<file path="config.mk">
export PLATFORM = ihp-sg13g2
export DESIGN_NAME = mem_bus_arbiter
export DESIGN_NICKNAME = d
export VERILOG_FILES = /design/src/rtl/mem_bus_arbiter.sv
export SDC_FILE = /design/constraint.sdc
export NUM_CORES = 1
export LEC_CHECK = 0
export BUFFER_PORTS_ARGS = -buffer_cell sg13g2_buf_2
export CAP_MARGIN = 20
export CORE_MARGIN = 25
export CORE_UTILIZATION = 43
export DETAILED_ROUTE_END_ITERATION = 6
export GPL_ROUTABILITY_DRIVEN = 0
export HOLD_SLACK_MARGIN = 0.1
export PLACE_DENSITY_LB_ADDON = 0.1
export SYNTH_ARGS = -nofsm -noshare
export SYNTH_HDL_FRONTEND = slang
export SYNTH_SLANG_ARGS = --single-unit
</file>
<file path="constraint.sdc">
create_clock -name clock -period 4.7 [get_ports clock]
set_input_delay 0 -clock clock [delete_from_list [all_inputs] [get_ports clock]]
set_output_delay 0 -clock clock [all_outputs]
set_load 0.01 [all_outputs]
</file>
<file path="src/rtl/mem_bus_arbiter.sv">
// Round-robin arbiter sharing one memory bus port between the I-cache (r0)
// and the D-cache (r1). One transaction at a time, with a response watchdog.
//
// Ports: clock / reset (async, active-high)
//   rN_req_*  : requester N request in, rN_req_ready out (IDLE only)
//   rN_resp_* : registered one-cycle response pulse to the owning requester
//   m_req_*   : registered downstream request, m_resp_* downstream response
//   owner     : current/last grant owner, busy : FSM not in IDLE
module mem_bus_arbiter #(
  parameter int ADDR_W  = 64,
  parameter int DATA_W  = 64,
  parameter int TIMEOUT = 255
) (
  input  logic                clock,
  input  logic                reset,
  input  logic                r0_req_valid,
  input  logic [ADDR_W-1:0]   r0_req_addr,
  input  logic                r0_req_write,
  input  logic [DATA_W-1:0]   r0_req_wdata,
  input  logic [DATA_W/8-1:0] r0_req_wstrb,
  output logic                r0_req_ready,
  output logic                r0_resp_valid,
  output logic [DATA_W-1:0]   r0_resp_rdata,
  output logic                r0_resp_err,
  input  logic                r1_req_valid,
  input  logic [ADDR_W-1:0]   r1_req_addr,
  input  logic                r1_req_write,
  input  logic [DATA_W-1:0]   r1_req_wdata,
  input  logic [DATA_W/8-1:0] r1_req_wstrb,
  output logic                r1_req_ready,
  output logic                r1_resp_valid,
  output logic [DATA_W-1:0]   r1_resp_rdata,
  output logic                r1_resp_err,
  output logic                m_req_valid,
  input  logic                m_req_ready,
  output logic [ADDR_W-1:0]   m_req_addr,
  output logic                m_req_write,
  output logic [DATA_W-1:0]   m_req_wdata,
  output logic [DATA_W/8-1:0] m_req_wstrb,
  input  logic                m_resp_valid,
  input  logic [DATA_W-1:0]   m_resp_rdata,
  input  logic                m_resp_err,
  output logic                owner,
  output logic                busy
);

  localparam int STRB_W = DATA_W / 8;
  localparam int CNT_W  = (TIMEOUT > 1) ? $clog2(TIMEOUT) : 1;
  localparam bit WD_EN  = (TIMEOUT != 0);
  localparam logic [CNT_W-1:0] CNT_LAST =
    CNT_W'((TIMEOUT > 0) ? TIMEOUT - 1 : 0);

  typedef enum logic [1:0] {
    S_IDLE, S_REQ, S_RESP, S_DRAIN
  } state_e;

  state_e state_q, state_d;

  logic              last_q, last_d;
  logic              owner_q, owner_d;
  logic [ADDR_W-1:0] addr_q, addr_d;
  logic              write_q, write_d;
  logic [DATA_W-1:0] wdata_q, wdata_d;
  logic [STRB_W-1:0] wstrb_q, wstrb_d;
  logic [CNT_W-1:0]  cnt_q, cnt_d;

  logic [1:0]             rvalid_q, rvalid_d;
  logic [1:0]             rerr_q, rerr_d;
  logic [1:0][DATA_W-1:0] rdata_q, rdata_d;

  logic       any_req;
  logic       win;
  logic       accept;
  logic       to_hit;
  logic [1:0] grant;

  // Tie goes to whoever did not win last; a lone requester always wins.
  assign any_req = r0_req_valid | r1_req_valid;
  assign win     = (r0_req_valid & r1_req_valid) ? ~last_q : r1_req_valid;
  assign accept  = (state_q == S_IDLE) & any_req;
  assign to_hit  = WD_EN & (cnt_q == CNT_LAST);

  always_ff @(posedge clock or posedge reset) begin
    if (reset) state_q <= S_IDLE;
    else       state_q <= state_d;
  end

  always_comb begin
    state_d = state_q;
    unique case (state_q)
      S_IDLE:  if (any_req)      state_d = S_REQ;
      S_REQ:   if (m_req_ready)  state_d = S_RESP;
      S_RESP: begin
        if (m_resp_valid)        state_d = S_IDLE;
        else if (to_hit)         state_d = S_DRAIN;
      end
      S_DRAIN: if (m_resp_valid) state_d = S_IDLE;
      default:                   state_d = S_IDLE;
    endcase
  end

  always_comb begin
    grant        = 2'b00;
    grant[win]   = accept;
    r0_req_ready = grant[0];
    r1_req_ready = grant[1];
    m_req_valid  = (state_q == S_REQ);
    busy         = (state_q != S_IDLE);
  end

  // Datapath: holding registers, watchdog counter, response registers.
  always_comb begin
    last_d   = last_q;
    owner_d  = owner_q;
    addr_d   = addr_q;
    write_d  = write_q;
    wdata_d  = wdata_q;
    wstrb_d  = wstrb_q;
    cnt_d    = cnt_q;
    rvalid_d = '0;
    rerr_d   = '0;
    rdata_d  = '0;
    if (accept) begin
      last_d  = win;
      owner_d = win;
      addr_d  = win ? r1_req_addr  : r0_req_addr;
      write_d = win ? r1_req_write : r0_req_write;
      wdata_d = win ? r1_req_wdata : r0_req_wdata;
      wstrb_d = win ? r1_req_wstrb : r0_req_wstrb;
    end
    if (state_q == S_REQ && m_req_ready) begin
      cnt_d = '0;
    end else if (state_q == S_RESP && !m_resp_valid && cnt_q != '1) begin
      cnt_d = cnt_q + 1'b1;
    end
    if (state_q == S_RESP) begin
      if (m_resp_valid) begin
        rvalid_d[owner_q] = 1'b1;
        rerr_d[owner_q]   = m_resp_err;
        rdata_d[owner_q]  = m_resp_rdata;
      end else if (to_hit) begin
        rvalid_d[owner_q] = 1'b1;
        rerr_d[owner_q]   = 1'b1;
      end
    end
  end

  always_ff @(posedge clock or posedge reset) begin
    if (reset) begin
      last_q   <= 1'b1;
      owner_q  <= 1'b0;
      addr_q   <= '0;
      write_q  <= 1'b0;
      wdata_q  <= '0;
      wstrb_q  <= '0;
      cnt_q    <= '0;
      rvalid_q <= '0;
      rerr_q   <= '0;
      rdata_q  <= '0;
    end else begin
      last_q   <= last_d;
      owner_q  <= owner_d;
      addr_q   <= addr_d;
      write_q  <= write_d;
      wdata_q  <= wdata_d;
      wstrb_q  <= wstrb_d;
      cnt_q    <= cnt_d;
      rvalid_q <= rvalid_d;
      rerr_q   <= rerr_d;
      rdata_q  <= rdata_d;
    end
  end

  assign m_req_addr    = addr_q;
  assign m_req_write   = write_q;
  assign m_req_wdata   = wdata_q;
  assign m_req_wstrb   = wstrb_q;
  assign owner         = owner_q;
  assign r0_resp_valid = rvalid_q[0];
  assign r0_resp_err   = rerr_q[0];
  assign r0_resp_rdata = rdata_q[0];
  assign r1_resp_valid = rvalid_q[1];
  assign r1_resp_err   = rerr_q[1];
  assign r1_resp_rdata = rdata_q[1];

endmodule

</file>
* Word level (Yosys, flattened, before mapping) *
Cells that the tools add are included.

word-level totals
  bits in registers = 281
  input port bits = 345
  output and inout bits = 274
  logic and storage cells = 69

cells by class
  add/subtract/negate cells = 1
  $lt $le $gt $ge = 4
  eq/ne operators = 9
  muxes and demuxes = 26
  bitwise gates (word level) = 7
  reduce and logical (&&, ||, !) cells = 10

operator list
  cell                 count
  $mux 128             2
  $mux 64              3
  $and 128x128->128    1
  $demux 64 s1         1
  $mux 8               3
  $mux 2               10
  $add 8x1->8 const B  1
  $eq 8x8->1 const B   1
  $ne 8x8->1 const B   1
  $pmux 2 s4           1
  $logic_and 1x1->1    5
  $and 2x2->2          2
  $eq 2x2->1 const B   2
  $lt 1x2->1 const B   2
  $mux 1               4
  $ne 2x2->1 const B   2
  $reduce_and 4->1     1
  $reduce_bool 2->1    2
  $ne 3x3->1 const B   1
  $and 1x1->1          2
  $demux 1 s1          2
  $eq 2x1->1 const B   1
  $ge 1x1->1 const B   2
  $logic_not 2->1      1
  4 further kinds      4

* Logic depth before layout (Yosys ltp) *
Gate-level depths: netlist of the first run.

  depth after elaboration = 7
  mapped depth = 8

* Least setup slack after synthesis of the first run *
No wires, ideal clock.

  path type = flip-flop to flip-flop
  from = reg state_q[0]
  to = reg addr_q[19], in the netlist m_req_addr[19]
  library setup time = 0.122 ns
  data arrival time = 0.872 ns
  required time = 4.578 ns
  slack = 3.706 ns
  cell stages (with the launch flop) = 8
  path buffers = 3
  period minus slack after synthesis = 0.994 ns
  cells stage by stage = dfrbpq_1 -> buf_8 -> nor2_2 -> inv_2 -> nor2_2 -> buf_16 -> buf_16 -> mux2_1

on the way
  longest elaborated chain between the ends = 2

RTL lines
  element                   line  source
  start: declaration        57    state_e state_q, state_d;
  start signal: assignment  85    else state_q <= state_d;
  $logic_not 2->1           80    assign accept = (state_q == S_IDLE) & any_req;
  $and 1x1->1               80
  end signal: assignment    163   addr_q <= addr_d;
  end: declaration          61    logic [ADDR_W-1:0] addr_q, addr_d;

Every way passes these cells.
A chain may end at the register's enable or synchronous reset.

* Worst setup path in the final report of the first run *
  from = reg last_q
  to = reg addr_q[51], in the netlist m_req_addr[51]

on the way
  longest elaborated chain between the ends = 3

RTL lines
  element                   line  source
  start: declaration        59    logic last_q, last_d;
  start signal: assignment  161   last_q <= last_d;
  $not 1->1                 79    assign win = (r0_req_valid & r1_req_valid) ? ~last_q : r1_req_valid;
  $mux 1                    79
  $mux 64                   126   addr_d = win ? r1_req_addr : r0_req_addr;

Every way passes these cells.

==> results of run 1 <==
-- worst max path at each step --
stage / to / depth (start not counted)
3_3_place_gp: m_req_addr[50]$_DFFE_PP0P_ / 9
2_1_floorplan: cnt_q[0]$_DFFE_PP0P_ / 1
5_1_grt: m_req_addr[51]$_DFFE_PP0P_ / 9
6_report: m_req_addr[51]$_DFFE_PP0P_ / 9
4_1_cts: m_req_addr[51]$_DFFE_PP0P_ / 9
3_5_place_dp: m_req_addr[53]$_DFFE_PP0P_ / 9
-- metal layers --
| metal | vias to the layer above | part of all wire |
|---|---|---|
| Metal2 | 5057 | 0.53 |
| Metal1 | 5403 | - |
| Metal4 | 4 | 0.018 |
| Metal5 | - | 0.0013 |
| Metal3 | 187 | 0.45 |
-- through the flow --
step / power [uW] / std cells / setup slack [ps]
finish: 9090 / 1974 / 2440
global route: 9420 / 1974 / 2350
CTS: 9050 / 1951 / 2550
detailed placement: 6470 / 1574 / 2820
global placement: 6450 / 1574 / 2870
floorplan: 5750 / 897 / 2090
-- power groups by stage --
stage               registers (uW)  clock network, uW  logic [uW]
CTS                           4430               2130        2490
finish                        4440               2110        2540
detailed placement            4440                  0        2030
global placement              4450                  0        2000
global route                  4490               2210        2720
floorplan                     4560                  0        1180
-- placed cells by master (no fill, tap or decap), drive strengths merged, types with 4 or more instances in the layout --
| master | n |
|---|---|
| a21oi | 4 |
| mux2 | 191 |
| dlygate4sd3 | 349 |
| and2 | 130 |
| buf | 786 |
| inv | 7 |
| nand2b | 6 |
| o21ai | 4 |
| nand3 | 86 |
| nor2 | 15 |
| dfrbpq | 281 |
| nor2b | 6 |
| nand2 | 88 |
| nor3 | 6 |
| nor4 | 4 |
-- cell type report --
class | count | area [um^2]
repair buffers | 1085 | 12200
clock inverters | 1 | 5.44
flip-flops and latches | 281 | 13800
inverters | 6 | 36.3
clock buffers | 50 | 2070
multi-input cells | 551 | 6660
fillers | 2064 | 15200
-- critical path: cells and delay by family, from the launching register on --
kind | cells | cell delay, ps
multiplexers | 2 | 330
flip-flops | 1 | 170
buffers and inverters | 5 | 1390
AND/OR/NAND/NOR | 2 | 240
-- logic make-up after synthesis --
logic type | Yosys count | share of synthesized area
AOI/OAI and AO/OA | 13 | 0.00636
buffers and inverters | 65 | 0.0576
DFF | 281 | 0.635
muxes | 191 | 0.160
and+or+nand+nor | 347 | 0.141
-- registers in the layout, summed over array words and instances (netlist names), 2 cells and up --
signal         cells
cnt_q              8
m_req_addr        64
m_req_wdata       64
m_req_wstrb        8
r0_resp_rdata     64
r1_resp_rdata     64
rerr_q             2
rvalid_q           2
state_q            2
-- timing repair --
item,CTS,global route
hold endpoints to repair,280,12
hold buffers,326,23
resized for setup,0,0
==> results.txt, run 1 <==
R2R Setup Slk: 2440 ps
hold path depth: 3
final setup violation count: 0
final antenna diode count: 0
chip height: 274 um
die area: 75300 um^2
number of storage elements in the synthesis netlist: 281
area of the mapped netlist: 21700 um^2
share of the synthesized area in the top cell type: 0.635
startpoint of the tightest hold check path: m_resp_rdata[41]
startpoint of the most critical register-to-register path: last_q$_DFFE_PP1P_
hold path endpoint: r1_resp_rdata[41]$_DFF_PP0_
layer with the highest usage after global routing: Metal2
synth-to-layout area growth: 60.1%
Final Hold Violating Endpoints: 0
number of sinks driven by the clock tree: 281
Post-CTS Setup Repair Bufs: 0
final instance area: 34700 um^2
Cell Chain, Critical Path: nand2b_1 > nand2_2 > buf_1 > buf_1 > buf_1 > buf_1 > mux2_1 > dlygate4sd3_1 > mux2_1
Metal2 Routed Length: 35800 um
Clk pin slew, worst setup/hold paths: 30 ps
clock tree from TritonCTS: done
Core Region: 49900 um^2
count of boundary I/O pins: 619
power dissipated by switching net loads: 1990 uW
max-cap viol count: 0
power density of the placed cells: 262 nW/um^2
detailed placer's ending HPWL: 50700 um
worst hold-check path type: in -> reg
routed wire length on Metal3: 30400 um
synthesized net count: 1242
global routing Metal2 resource utilization: 0.273
fraction of Metal3 tracks used by global routing: 0.183
vias per std cell: 5.40
maximum number of pins on one net before global-route repair: 9
Tot GR Track Use: 0.112
Primary FF master, synth: dfrbpq_1
Routed Metal4 length: 1230 um
DRC: 0
number of different library cells in the post-synthesis netlist: 30
largest clock skew in the final design: 16.1 ps
PortBufs: 618
highest-delay cell along the critical path: dlygate4sd3_1
wire length reported by the detailed router: 67500 um
leading post-synthesis cells by instance count: 281 x dfrbpq_1, 191 x mux2_1, 130 x and2_1, 87 x nand2_1, 86 x nand3_1
slew of the pin with the lowest slew margin: 266 ps
total number of yosys warnings: 1
final-layout setup total negative slack: 0 ps
horizontal die dimension: 274 um
endpoint type of the worst setup path: register
leakage dissipation: 1.33 uW
Routed Antenna Nets: 0
result of the run: completed
final critical-path share of the clock period: 0.480
minimum clock period: 2260 ps
global-route wire length before repair: 95000 um
antenna violations before repair: 0
Net Sw Frac: 0.220
first-pass iteration count of the detailed router: 4
maximum vdd ir drop: 9.98 mV
worst skew pair latency: 310 ps
H-tree depth reported by CTS: 3
beginning of the critical path: last_q$_DFFE_PP1P_
maximum fanout encountered on the critical timing path: 8
number of global-route vias before repair: 11393
Metal4 track demand over resource in global routing: 0.00107
final slew viol count: 0
initial core utilization: 0.434
Achievable Freq: 443 MHz
final design utilization: 0.696
Via Count: 10651
Mapped Avg Cell Area: 24.2 um^2
required time at the endpoint of the critical path: 4880 ps
biggest area contributors in the synthesized netlist: dfrbpq_1 64%, mux2_1 16%, and2_1 5.4%, nand3_1 3.6%, nand2_1 2.9%
mean routed wirelength per cell: 34.2 um
unrepaired setup endpoints after global routing: no
reg-to-reg critical path endpoint: m_req_addr[51]$_DFFE_PP0P_
sequential share of power: 0.488
number of DRC violations after detailed-routing iteration 0: 569
most used standard cell by instance count after synthesis: dfrbpq_1
leftover overflow at the end of global routing: 0
start-to-end type of the worst setup path: reg -> reg
portion of total power attributed to combinational logic: 0.280
clock root cell: buf_8
data arrival time of the critical path: 2440 ps
buffer levels on the longest clock path: 3
count of cells along the worst register-to-register path: 9
kind of start point of the critical path: register
Num CTS Buffers: 45
relative slew slack: 0.894
pins over their fanout limit: 0
clock group share of total power: 0.232
tapcell count: 0
post-detailed-placement cell area: 26900 um^2
portion of the post-synthesis area used by sequential elements: 0.635
CP peak stage delay: 390 ps
count of nets after finishing: 2315
CP dominant cell by count: buf_1
Hold Slack: 231 ps
Site Rows: 59
Internal Dissipation: 7090 uW
share of post-route cells with drive strength above 1: 0.344
count of mapped cells out of synthesis: 897
cell type contributing the most total cell area after synthesis: dfrbpq_1
No activity file was read; power rests on OpenSTA's default activity.
==> run 2: changes to the inputs <==
clock period = 2 ns   (was 4.7 ns; I/O delays follow)
==> results.txt, run 2 (synthesized netlist as in run 1, its figures left out) <==
unrepaired setup endpoints after global routing: no (unchanged)
maximum fanout encountered on the critical timing path: 8 (unchanged)
maximum number of pins on one net before global-route repair: 9 (unchanged)
start-to-end type of the worst setup path: reg -> reg (unchanged)
post-detailed-placement cell area: 27100 um^2 (was 26900 um^2)
Metal2 Routed Length: 35800 um (about the same)
highest-delay cell along the critical path: dlygate4sd3_1 (unchanged)
initial core utilization: 0.434 (unchanged)
kind of start point of the critical path: register (unchanged)
Cell Chain, Critical Path: nand2b_1 > nand2_2 > buf_1 > buf_1 > buf_1 > nand3_1 > nand3_1 > dlygate4sd3_1 (was nand2b_1 > nand2_2 > buf_1 > buf_1 > buf_1 > buf_1 > mux2_1 > dlygate4sd3_1 > mux2_1)
Tot GR Track Use: 0.113 (was 0.112)
final instance area: 34800 um^2 (was 34700 um^2)
Final Hold Violating Endpoints: 0 (unchanged)
count of nets after finishing: 2330 (was 2315)
synth-to-layout area growth: 60.7% (was 60.1%)
routed wire length on Metal3: 31000 um (was 30400 um)
endpoint type of the worst setup path: register (unchanged)
CP peak stage delay: 390 ps (about the same)
chip height: 274 um (unchanged)
largest clock skew in the final design: 13.0 ps (was 16.1 ps)
number of buffer and inverter instances along the worst setup path: 4 (was 5)
vias per std cell: 5.38 (was 5.40)
number of DRC violations after detailed-routing iteration 0: 511 (was 569)
detailed placer's ending HPWL: 51700 um (was 50700 um)
leftover overflow at the end of global routing: 0 (unchanged)
relative slew slack: 0.893 (was 0.894)
final-layout setup total negative slack: 0 ps (unchanged)
worst hold-check path type: in -> async (was in -> reg)
clock root cell: buf_8 (unchanged)
Achievable Freq: 583 MHz (was 443 MHz)
most common library cell in the layout ignoring fill and taps: buf_2 (unchanged)
horizontal die dimension: 274 um (unchanged)
maximum vdd ir drop: 11.4 mV (was 9.98 mV)
Num CTS Buffers: 45 (unchanged)
first-pass iteration count of the detailed router: 4 (unchanged)
minimum clock period: 1720 ps (was 2260 ps)
Routed Antenna Nets: 0 (unchanged)
leakage dissipation: 1.32 uW (was 1.33 uW)
clock tree from TritonCTS: done (unchanged)
Core Region: 49900 um^2 (unchanged)
number of sinks driven by the clock tree: 281 (unchanged)
number of global-route vias before repair: 11410 (was 11393)
tapcell count: 0 (unchanged)
final antenna diode count: 0 (unchanged)
final critical-path share of the clock period: 0.858 (was 0.480)
global-route wire length before repair: 95600 um (was 95000 um)
pins over their fanout limit: 0 (unchanged)
result of the run: completed (unchanged)
Routed Metal4 length: 1530 um (was 1230 um)
uppermost layer routed: Metal5 (unchanged)
Largest delay share family, worst path: buffers and inverters (unchanged)
buffer levels on the longest clock path: 3 (unchanged)
final slew viol count: 0 (unchanged)
antenna violations before repair: 0 (unchanged)
DRC: 0 (unchanged)
H-tree depth reported by CTS: 3 (unchanged)
Via Count: 10700 (was 10651)
count of boundary I/O pins: 619 (unchanged)
filler cell count in the final layout: 2091 (was 2064)
max-cap viol count: 0 (unchanged)
setup ws final: 285 ps (was 2440 ps)
wire length reported by the detailed router: 68400 um (was 67500 um)
required time at the endpoint of the critical path: 2170 ps (was 4880 ps)
Post-CTS Setup Repair Bufs: 0 (unchanged)
Site Rows: 59 (unchanged)
PortBufs: 618 (unchanged)
commonest cells after routing, fill and taps aside: 625 x buf_2, 348 x dlygate4sd3_1, 281 x dfrbpq_1, 191 x mux2_1, 130 x and2_1 (was 618 x buf_2, 349 x dlygate4sd3_1, 281 x dfrbpq_1, 191 x mux2_1, 130 x and2_1)
power density of the placed cells: 614 nW/um^2 (was 262 nW/um^2)
worst skew pair latency: 310 ps (about the same)
Setup Slack @ Placement: 534 ps (was 2820 ps)
data arrival time of the critical path: 1890 ps (was 2440 ps)
share of post-route cells with drive strength above 1: 0.346 (was 0.344)
final setup violation count: 0 (unchanged)
slew of the pin with the lowest slew margin: 269 ps (was 266 ps)
Clk pin slew, worst setup/hold paths: 30 ps (about the same)
die area: 75300 um^2 (unchanged)
CP dominant cell by count: buf_1 (unchanged)
mean routed wirelength per cell: 34.4 um (was 34.2 um)
## run 2: cell count changes in the layout (fill, tap and decap cells not counted), sizes merged
cell	before	now
buf	786	802
dlygate4sd3	349	348
## run 2: what timing repair did
action                                  4_1_cts  5_1_grt
endpoints found under the setup margin        0        0
endpoints found under the hold margin       279        9
resized for setup                             0        0
hold buffers                                330       18
## run 2: layer usage
| layer | up-vias | track usage |
|---|---|---|
| Metal5 | - | 0 |
| Metal3 | 206 | 0.184 |
| Metal4 | 2 | 0.00214 |
| Metal1 | 5440 | - |
| Metal2 | 5052 | 0.276 |
## run 2: layout make-up
class | instances | area (um^2) | share of cell area
Clock inverter | 1 | 5.44 | 0.000156
Inverter | 6 | 39.9 | 0.00115
Sequential cell | 281 | 13800 | 0.395
Multi-Input combinational cell | 551 | 6660 | 0.191
Timing Repair Buffer | 1100 | 12300 | 0.353
Clock buffer | 50 | 2070 | 0.0595
## run 2: final timing paths
check                                              end  depth (start not counted)  slack [ps]          startpoint
max                        m_req_wdata[27]$_DFFE_PP0P_                          8         280  last_q$_DFFE_PP1P_
min                         m_req_addr[61]$_DFFE_PP0P_                          3         100               reset
max reg2reg                m_req_wdata[27]$_DFFE_PP0P_                          8         280  last_q$_DFFE_PP1P_
min reg2reg                         last_q$_DFFE_PP1P_                          1         310  last_q$_DFFE_PP1P_
max in group asynchronous  r0_resp_rdata[19]$_DFF_PP0_                          5        1300               reset
min in group clock                   owner$_DFFE_PP0P_                          4         170        r1_req_valid
## run 2: stage by stage
stage	hold WS (ps)	util	power [uW]	std cells
floorplan	81.4	-	13500	897
global placement	158	0.542	15200	1589
detailed placement	157	0.543	15300	1590
CTS	-5.70	0.692	21300	1971
global route	101	0.698	22200	1989
finish	97.5	0.698	21400	1989
## run 2: tightest hold or removal path, delay by kind of cell
family	cells	cell delay (ps)
buf+inv	3	280
## run 2: power by group
group / switching (uW) / total, uW / internal, uW
sequential: 539 / 10400 / 9880
clock: 1640 / 4930 / 3300
combinational: 2520 / 6040 / 3520
total: 4700 / 21400 / 16700
==> run 3: changes to the inputs <==
ABC_AREA = 0   (was not set)
CORE_MARGIN = 20   (was 25)
==> results.txt, run 3 (synthesized netlist as in run 1, its figures left out) <==
result of the run: completed (unchanged)
pins over their fanout limit: 0 (unchanged)
die area: 70000 um^2 (was 75300 um^2)
initial core utilization: 0.441 (was 0.434)
antenna violations before repair: 0 (unchanged)
Final Hold Violating Endpoints: 0 (unchanged)
clock tree from TritonCTS: done (unchanged)
first-pass iteration count of the detailed router: 4 (unchanged)
leftover overflow at the end of global routing: 0 (unchanged)
number of buffer and inverter instances along the worst setup path: 3 (was 4)
PortBufs: 618 (unchanged)
Core Region: 49100 um^2 (was 49900 um^2)
final setup violation count: 0 (unchanged)
leakage dissipation: 1.27 uW (was 1.32 uW)
max-cap viol count: 0 (unchanged)
largest clock skew in the final design: 15.8 ps (was 13.0 ps)
Achievable Freq: 571 MHz (was 583 MHz)
clock root cell: buf_8 (unchanged)
mean routed wirelength per cell: 33.5 um (was 34.4 um)
post_cts resized: 0 (unchanged)
number of global-route vias before repair: 11359 (was 11410)
final antenna diode count: 0 (unchanged)
final-layout setup total negative slack: 0 ps (unchanged)
minimum clock period: 1750 ps (was 1720 ps)
buffer levels on the longest clock path: 3 (unchanged)
Post-CTS Setup Repair Bufs: 0 (unchanged)
count of nets after finishing: 2331 (was 2330)
H-tree depth reported by CTS: 3 (unchanged)
Via Count: 10843 (was 10700)
Site Rows: 58 (was 59)
detailed placer's ending HPWL: 48800 um (was 51700 um)
kind of start point of the critical path: register (unchanged)
final slew viol count: 0 (unchanged)
wire length reported by the detailed router: 66800 um (was 68400 um)
Tot GR Track Use: 0.119 (was 0.113)
commonest cells after routing, fill and taps aside: 628 x buf_2, 348 x dlygate4sd3_1, 281 x dfrbpq_1, 191 x mux2_1, 130 x and2_1 (was 625 x buf_2, 348 x dlygate4sd3_1, 281 x dfrbpq_1, 191 x mux2_1, 130 x and2_1)
CP peak stage delay: 380 ps (was 390 ps)
filler cell count in the final layout: 2053 (was 2091)
overall power after layout: 21400 uW (about the same)
required time at the endpoint of the critical path: 2180 ps (was 2170 ps)
maximum vdd ir drop: 8.60 mV (was 11.4 mV)
Hold Slack: 126 ps (was 97.5 ps)
vias per std cell: 5.45 (was 5.38)
power density of the placed cells: 615 nW/um^2 (was 614 nW/um^2)
slew of the pin with the lowest slew margin: 264 ps (was 269 ps)
Largest delay share family, worst path: buffers and inverters (unchanged)
Sequential cell area: 13800 um^2 (unchanged)
maximum fanout encountered on the critical timing path: 8 (unchanged)
Cell Chain, Critical Path: nand2b_1 > nand2_2 > buf_1 > buf_1 > mux2_1 > dlygate4sd3_1 > mux2_1 (was nand2b_1 > nand2_2 > buf_1 > buf_1 > buf_1 > nand3_1 > nand3_1 > dlygate4sd3_1)
start-to-end type of the worst setup path: reg -> reg (unchanged)
area of the multi-input gates: 6660 um^2 (unchanged)
relative slew slack: 0.895 (was 0.893)
endpoint type of the worst setup path: register (unchanged)
final critical-path share of the clock period: 0.875 (was 0.858)
most common library cell in the layout ignoring fill and taps: buf_2 (unchanged)
number of DRC violations after detailed-routing iteration 0: 432 (was 511)
global-route wire length before repair: 93300 um (was 95600 um)
worst hold-check path type: in -> async (unchanged)
share of post-route cells with drive strength above 1: 0.347 (was 0.346)
unrepaired setup endpoints after global routing: no (unchanged)
highest-delay cell along the critical path: dlygate4sd3_1 (unchanged)
chip height: 264 um (was 274 um)
data arrival time of the critical path: 1930 ps (was 1890 ps)
worst skew pair latency: 310 ps (about the same)
Routed Antenna Nets: 0 (unchanged)
count of boundary I/O pins: 619 (unchanged)
DRC: 0 (unchanged)
number of hold buffers added after cts: 330 (unchanged)
Clk pin slew, worst setup/hold paths: 30 ps (about the same)
tapcell count: 0 (unchanged)
Setup Slack @ Placement: 583 ps (was 534 ps)
number of sinks driven by the clock tree: 281 (unchanged)
synth-to-layout area growth: 60.8% (was 60.7%)
maximum number of pins on one net before global-route repair: 9 (unchanged)
horizontal die dimension: 264 um (was 274 um)
Num CTS Buffers: 45 (unchanged)
setup ws final: 249 ps (was 285 ps)
-- run 3: routing by layer --
layer   up-vias  global-route usage  wire length, um
Metal5        -            0.000842              128
Metal1     5443                   -                -
Metal4        8             0.00454             1650
Metal2     5187               0.297            36000
Metal3      205               0.185            29000
-- run 3: final cells by class --
cell class,instances,share of cell area
flip-flops and latches,281,0.395
repair buffers,1101,0.353
multi-input cells,551,0.191
clock buffers,50,0.0595
inverters,6,0.00115
clock inverters,1,0.000156
-- run 3: worst register-to-register path, stage delays in order, from the launching register on --
cell,delay (ps)
dfrbpq_1,170
nand2b_1,100
nand2_2,120
buf_1,250
buf_1,280
mux2_1,210
dlygate4sd3_1,380
mux2_1,120
-- run 3: stage by stage --
step / utilization / cells / instance area (um^2)
after detailed placement: 0.551 / 1591 / 27100
after global placement: 0.551 / 1591 / 27100
final: 0.709 / 1990 / 34800
after global routing: 0.709 / 1990 / 34800
after floorplan: - / 897 / 21700
after CTS: 0.703 / 1972 / 34500
-- run 3: where the power goes --
part	switching [uW]	internal (uW)
Combinational	2480	3530
Clock	1690	3300
Sequential	548	9880
-- run 3: path summary, 6_finish.rpt --
path	start	slack, ps	end	cells after the start
setup / recovery	last_q$_DFFE_PP1P_	250	m_req_addr[53]$_DFFE_PP0P_	7
hold / removal	reset	130	rvalid_q[0]$_DFF_PP0_	3
setup reg to reg	last_q$_DFFE_PP1P_	250	m_req_addr[53]$_DFFE_PP0P_	7
hold reg to reg	last_q$_DFFE_PP1P_	310	last_q$_DFFE_PP1P_	1
max in group asynchronous	reset	1270	r1_resp_rdata[25]$_DFF_PP0_	5
min in group clock	r1_req_valid	200	owner$_DFFE_PP0P_	4
